--- src/rtl/decoder_scan_pkg.sv ---
// rtl/decoder_scan_pkg.sv - shared state enumeration and code constants for the decoder scan driver
package decoder_scan_pkg;

  localparam int CODE_W = 4;
  localparam logic [CODE_W-1:0] CODE_MAX = 4'd15;

  typedef enum logic [1:0] {
    IDLE = 2'd0,
    RUN  = 2'd1,
    DONE = 2'd2
  } scan_state_e;

endpackage

--- src/rtl/scan_dwell_timer.sv ---
// rtl/scan_dwell_timer.sv - per-code dwell counter with latched limit and terminal-count flag
module scan_dwell_timer #(
  parameter int DWELL_W = 8
) (
  input  logic               clk,
  input  logic               reset,
  input  logic               clear_i,
  input  logic               load_i,
  input  logic               en_i,
  input  logic [DWELL_W-1:0] limit_i,
  output logic               tc_o
);

  logic [DWELL_W-1:0] cnt_q, cnt_d;
  logic [DWELL_W-1:0] limit_q, limit_d;

  assign tc_o = (cnt_q == limit_q);

  // Wrapping to zero on terminal count keeps the counter within DWELL_W bits for an all-ones limit.
  always_comb begin
    cnt_d   = cnt_q;
    limit_d = limit_q;
    if (load_i) begin
      limit_d = limit_i;
      cnt_d   = '0;
    end else if (clear_i) begin
      cnt_d = '0;
    end else if (en_i) begin
      cnt_d = tc_o ? '0 : cnt_q + 1'b1;
    end
  end

  always_ff @(posedge clk) begin
    if (reset) begin
      cnt_q   <= '0;
      limit_q <= '0;
    end else begin
      cnt_q   <= cnt_d;
      limit_q <= limit_d;
    end
  end

endmodule

--- src/rtl/decoder_scan_driver.sv ---
// rtl/decoder_scan_driver.sv - scans a 4-to-16 decoder select code up or down with a programmable dwell
module decoder_scan_driver
  import decoder_scan_pkg::*;
#(
  parameter int DWELL_W = 8
) (
  input  logic               clk,
  input  logic               reset,
  input  logic               start,
  input  logic               stop,
  input  logic               dir,
  input  logic               one_shot,
  input  logic [DWELL_W-1:0] dwell,
  output logic               w,
  output logic               x,
  output logic               y,
  output logic               z,
  output logic [CODE_W-1:0]  code,
  output logic               code_valid,
  output logic               busy,
  output logic               wrap_pulse,
  output logic               done
);

  scan_state_e       state_q, state_d;
  logic [CODE_W-1:0] code_q, code_d;
  logic              dir_q, dir_d;
  logic              one_shot_q, one_shot_d;
  logic              valid_q, valid_d;
  logic              busy_q, busy_d;
  logic              wrap_q, wrap_d;
  logic              done_q, done_d;
  logic              load, tc, at_last;

  scan_dwell_timer #(.DWELL_W(DWELL_W)) u_dwell (
    .clk     (clk),
    .reset   (reset),
    .clear_i (state_q != RUN),
    .load_i  (load),
    .en_i    (state_q == RUN),
    .limit_i (dwell),
    .tc_o    (tc)
  );

  assign at_last = dir_q ? (code_q == '0) : (code_q == CODE_MAX);

  always_comb begin
    state_d    = state_q;
    code_d     = code_q;
    dir_d      = dir_q;
    one_shot_d = one_shot_q;
    valid_d    = 1'b0;
    busy_d     = 1'b0;
    wrap_d     = 1'b0;
    done_d     = 1'b0;
    load       = 1'b0;
    case (state_q)
      IDLE: begin
        if (start && !stop) begin
          load       = 1'b1;
          dir_d      = dir;
          one_shot_d = one_shot;
          code_d     = dir ? CODE_MAX : '0;
          state_d    = RUN;
          valid_d    = 1'b1;
          busy_d     = 1'b1;
        end
      end
      RUN: begin
        if (stop) begin
          state_d = IDLE;
        end else if (tc && one_shot_q && at_last) begin
          state_d = DONE;
          done_d  = 1'b1;
        end else begin
          valid_d = 1'b1;
          busy_d  = 1'b1;
          if (tc) begin
            code_d = dir_q ? code_q - 1'b1 : code_q + 1'b1;
            wrap_d = at_last;
          end
        end
      end
      default: state_d = IDLE;
    endcase
  end

  always_ff @(posedge clk) begin
    if (reset) begin
      state_q    <= IDLE;
      code_q     <= '0;
      dir_q      <= 1'b0;
      one_shot_q <= 1'b0;
      valid_q    <= 1'b0;
      busy_q     <= 1'b0;
      wrap_q     <= 1'b0;
      done_q     <= 1'b0;
    end else begin
      state_q    <= state_d;
      code_q     <= code_d;
      dir_q      <= dir_d;
      one_shot_q <= one_shot_d;
      valid_q    <= valid_d;
      busy_q     <= busy_d;
      wrap_q     <= wrap_d;
      done_q     <= done_d;
    end
  end

  assign code         = code_q;
  assign {w, x, y, z} = code_q;
  assign code_valid   = valid_q;
  assign busy         = busy_q;
  assign wrap_pulse   = wrap_q;
  assign done         = done_q;

endmodule

--- config.mk ---
export PLATFORM = asap7
export DESIGN_NAME = decoder_scan_driver
export DESIGN_NICKNAME = d
export VERILOG_FILES = /design/src/rtl/decoder_scan_pkg.sv /design/src/rtl/scan_dwell_timer.sv /design/src/rtl/decoder_scan_driver.sv
export SDC_FILE = /design/constraint.sdc
export NUM_CORES = 1
export LEC_CHECK = 0
export BUFFER_PORTS_ARGS = -buffer_cell BUFx2_ASAP7_75t_R
export CAP_MARGIN = 10
export CORE_MARGIN = 3
export CORE_UTILIZATION = 40
export CORNER = BC
export CTS_BUF_LIST = BUFx2_ASAP7_75t_R BUFx4_ASAP7_75t_R BUFx8_ASAP7_75t_R
export DETAILED_ROUTE_END_ITERATION = 8
export RECOVER_POWER = 100
export SETUP_SLACK_MARGIN = 40.0
export SLEW_MARGIN = 30
export SYNTH_ARGS = -nofsm -noshare
export SYNTH_HDL_FRONTEND = slang
export SYNTH_SLANG_ARGS = --single-unit
--- constraint.sdc ---
# times in ps, capacitances in fF
create_clock -name clk -period 230 [get_ports clk]
set_input_delay 46 -clock clk [delete_from_list [all_inputs] [get_ports clk]]
set_output_delay 46 -clock clk [all_outputs]
set_load 2 [all_outputs]
==> out/summary.txt <==
Fin nets -> 191
Hold Vio Cnt, Final -> 0
Power per cell area -> 15000 nW/µm²
Arrival time at the worst endpoint -> 222 ps
Ports -> 26
Adder-Cell Fraction of Synth Area -> 0.0106
Gpl congestion -> 0.489
WL per Instance -> 1.66 µm
Chip width -> 12.9 µm
Syn_area_per_cell -> 0.140 µm²
Antenna Nets Post-Route -> 0
Die height -> 12.9 µm
RSZ-0062 raised after global routing -> true
GR Overflow Total -> 0
Register area share after synthesis -> 0.408
Worst slew pin tran -> 76.3 ps
Main synth FF type -> DFFHQNx1
Area delta synth->final -> 21.4%
Final setup vio count -> 0
CTS Sinks -> 27
FF-to-FF Start -> u_dwell.cnt_q[0]$_SDFFE_PP0P_
Via density -> 5.62
Clock root cell -> BUFx2
Reg clk slew, reported paths -> 37 ps
Worst Hold Class -> input pin to flip-flop
Commonest non-fill, non-tap cell in the layout -> BUFx2
Logic pwr share -> 0.221
Vias after detailed routing -> 1254
Warnings, synthesis -> 1
Final HPWL DP -> 291 µm
Syn_nets -> 153
Status -> completed
Final slew viol count -> 0
Core Util, Final -> 0.523
Worst Skew -> 5.20 ps
Clk Latency, worst-skew pair -> 40 ps
Slowest cell delay on critical path -> 53 ps
Compound-Gate Fraction of Synth Area -> 0.146
Synth cell types -> 28
Main combinational cell family by area after synthesis -> simple AND/OR/NAND/NOR gates
Worst Setup End Kind -> flip-flop
Sink of the worst hold path -> busy$_SDFF_PP0_
Peak VDD IR -> 3.61 mV
Worst R2R Setup Slack -> 37 ps
Dpl ws -> 26.4 ps
Relative slew slack -> 0.762
Critical Path Source Type -> flip-flop
Number of diodes -> 0
Pint -> 252 µW
Switching pwr -> 99.6 µW
Critical path data required time -> 260 ps
Post-Syn Instances -> 138
Post-detailed-routing wire length -> 370 µm
R2r endpoint -> code[1]$_SDFFE_PP0P_
Post-route DRC -> 0
Hold path depth -> 2
CTS buffer count -> 3
Largest net degree at the start of global routing -> 21
Sw frac -> 0.284
Max_cap viols -> 0
Leak Pwr -> 0.0154 µW
Crit-path slowest cell -> DFFHQNx2
Initial cell density of the core -> 0.431
Fin crit period -> 193 ps
Number of DRC markers in iteration 0 -> 52
Drt pass-1 iters -> 2
Min-Delay Startpoint -> reset
Clock power frac -> 0.224
Post-synthesis xor/xnor area fraction -> 0.117
Die footprint -> 168 µm²
Vias in the first global route -> 1192
Critical path fanouts, max -> 7
First-pass GRT wire length -> 596 µm
Buf/Inv on CP -> 0
CP Cell Sequence -> XNOR2x1, AND4x1, AND5x1, AOI21x1, NAND2x1, OA211x2
Mapped cell area -> 19.3 µm²
Setup TNS -> 0 ps
Max clock buf depth -> 2
Overall Global Routing Usage -> 0.0274
CP Class -> flip-flop to flip-flop
Final period utilization -> 0.838
Simple-gate share of the synthesized area -> 0.253
Final worst slack -> 37.3 ps
Cell Rows -> 24
CTS tree -> built
Fmax -> 5190 MHz
Worst r2r path cells -> 6
Share of layout cells above drive strength 1 -> 0.526
Family with the most delay on the worst path -> simple AND/OR/NAND/NOR gates
Ys async rst share -> 0
Register bit count reported by yosys -> 27
Most frequent cells in the layout -> BUFx2 (33), DFFHQNx1 (23), NAND2x1 (17)
CTS Hold Buffers Added -> 0
Sequential share of power -> 0.554
IO Port Bufs -> 25
Core box area -> 44.8 µm²
H-tree Lvls -> 1
[through the flow]
step / total power (µW) / cells / hold slack [ps] / area [µm²]
3_3_place_gp: 273 / 204 / 43.3 / 22.1
4_1_cts: 356 / 221 / 14.9 / 23.5
2_1_floorplan: 259 / 138 / 41.0 / 19.4
5_1_grt: 361 / 223 / 14.4 / 23.4
3_5_place_dp: 273 / 204 / 44.0 / 22.1
6_report: 351 / 223 / 15.3 / 23.4
[cell type report]
type / instances / area (µm²)
flip-flops and latches: 27 / 7.93
well taps: 48 / 1.40
repair buffers: 41 / 3.15
clock inverters: 1 / 0.0875
clock buffers: 3 / 0.219
fillers: 241 / 21.3
multi-input cells: 88 / 9.99
inverters: 15 / 0.671
[flip-flops by register name (all words and copies together), names as in the netlist]
register,count
code,4
one_shot_q,1
state_q,2
wrap_pulse,1
dir_q,1
u_dwell.limit_q,8
done,1
busy,1
u_dwell.cnt_q,8
[per-layer routing]
layer | up-vias | share of wire | wire length (µm) | track usage
M5 | 0 | 0.035 | 13 | 0.00605
M2 | 657 | 0.43 | 159 | 0.0592
M4 | 13 | 0.11 | 41 | 0.0176
M1 | 536 | - | - | -
M6 | 0 | 0 | 0 | 0
M7 | - | 0 | 0 | 0
M3 | 48 | 0.42 | 156 | 0.0507
[worst register-to-register path, stage by stage, from the launching register on]
cell and delay [ps]:
DFFHQNx2 53, XNOR2x1 19, AND4x1 23, AND5x1 33, AOI21x1 22, NAND2x1 13
OA211x2 20
[power groups by stage]
stage	combinational (µW)	clock (µW)	sequential, µW
after global placement	70.2	0	203
after CTS	80.6	80.6	195
after global routing	81.9	83.9	195
final	77.8	78.8	195
after floorplan	57.3	0	202
after detailed placement	70.3	0	203
[timing repair]
| item | CTS | global route |
|---|---|---|
| endpoints found under the setup margin | 5 | 5 |
| endpoints found under the hold margin | 0 | 0 |
| setup buffers | 13 | 2 |
| pin swaps | 2 | 5 |
| resized for setup | 1 | 0 |
[Yosys cell counts (2+ instances only)]
library cell	count	area (µm²)
OAI22x1	2	0.292
INVx1	12	0.525
NAND2x1	17	1.49
INVx2	3	0.175
AO21x1	3	0.262
DFFHQNx1	27	7.87
AND5x1	3	0.350
XOR2x2	3	0.481
AND2x2	6	0.525
AND3x1	6	0.525
OA211x2	13	1.52
OAI21x1	2	0.233
OR3x1	5	0.437
BUFx2	8	0.583
OR2x2	5	0.437
XNOR2x2	10	1.60
OR4x1	2	0.204
[logic make-up (layout without fill, tap and decap cells)]
| family | count (synthesis) | count (layout) |
|---|---|---|
| AO/OA/AOI/OAI | 23 | 23 |
| XOR/XNOR | 14 | 14 |
| flip-flops | 27 | 27 |
| AND/OR/NAND/NOR | 50 | 50 |
| adder cells (fa/ha/maj) | 1 | 1 |
| buffers and inverters | 23 | 60 |
[worst max path at each step]
stage | slack [ps] | endpoint | depth (start not counted) | from
final | 37 | code[1]$_SDFFE_PP0P_ | 6 | u_dwell.cnt_q[0]$_SDFFE_PP0P_
after global placement | 29 | u_dwell.cnt_q[7]$_SDFFE_PP0P_ | 6 | u_dwell.cnt_q[0]$_SDFFE_PP0P_
after floorplan | 32 | u_dwell.cnt_q[7]$_SDFFE_PP0P_ | 6 | u_dwell.cnt_q[0]$_SDFFE_PP0P_
after global routing | 31 | code[1]$_SDFFE_PP0P_ | 6 | u_dwell.cnt_q[0]$_SDFFE_PP0P_
after CTS | 40 | u_dwell.cnt_q[7]$_SDFFE_PP0P_ | 6 | u_dwell.cnt_q[0]$_SDFFE_PP0P_
after detailed placement | 26 | u_dwell.cnt_q[7]$_SDFFE_PP0P_ | 6 | u_dwell.cnt_q[0]$_SDFFE_PP0P_
(Power assumes the default switching activity.)
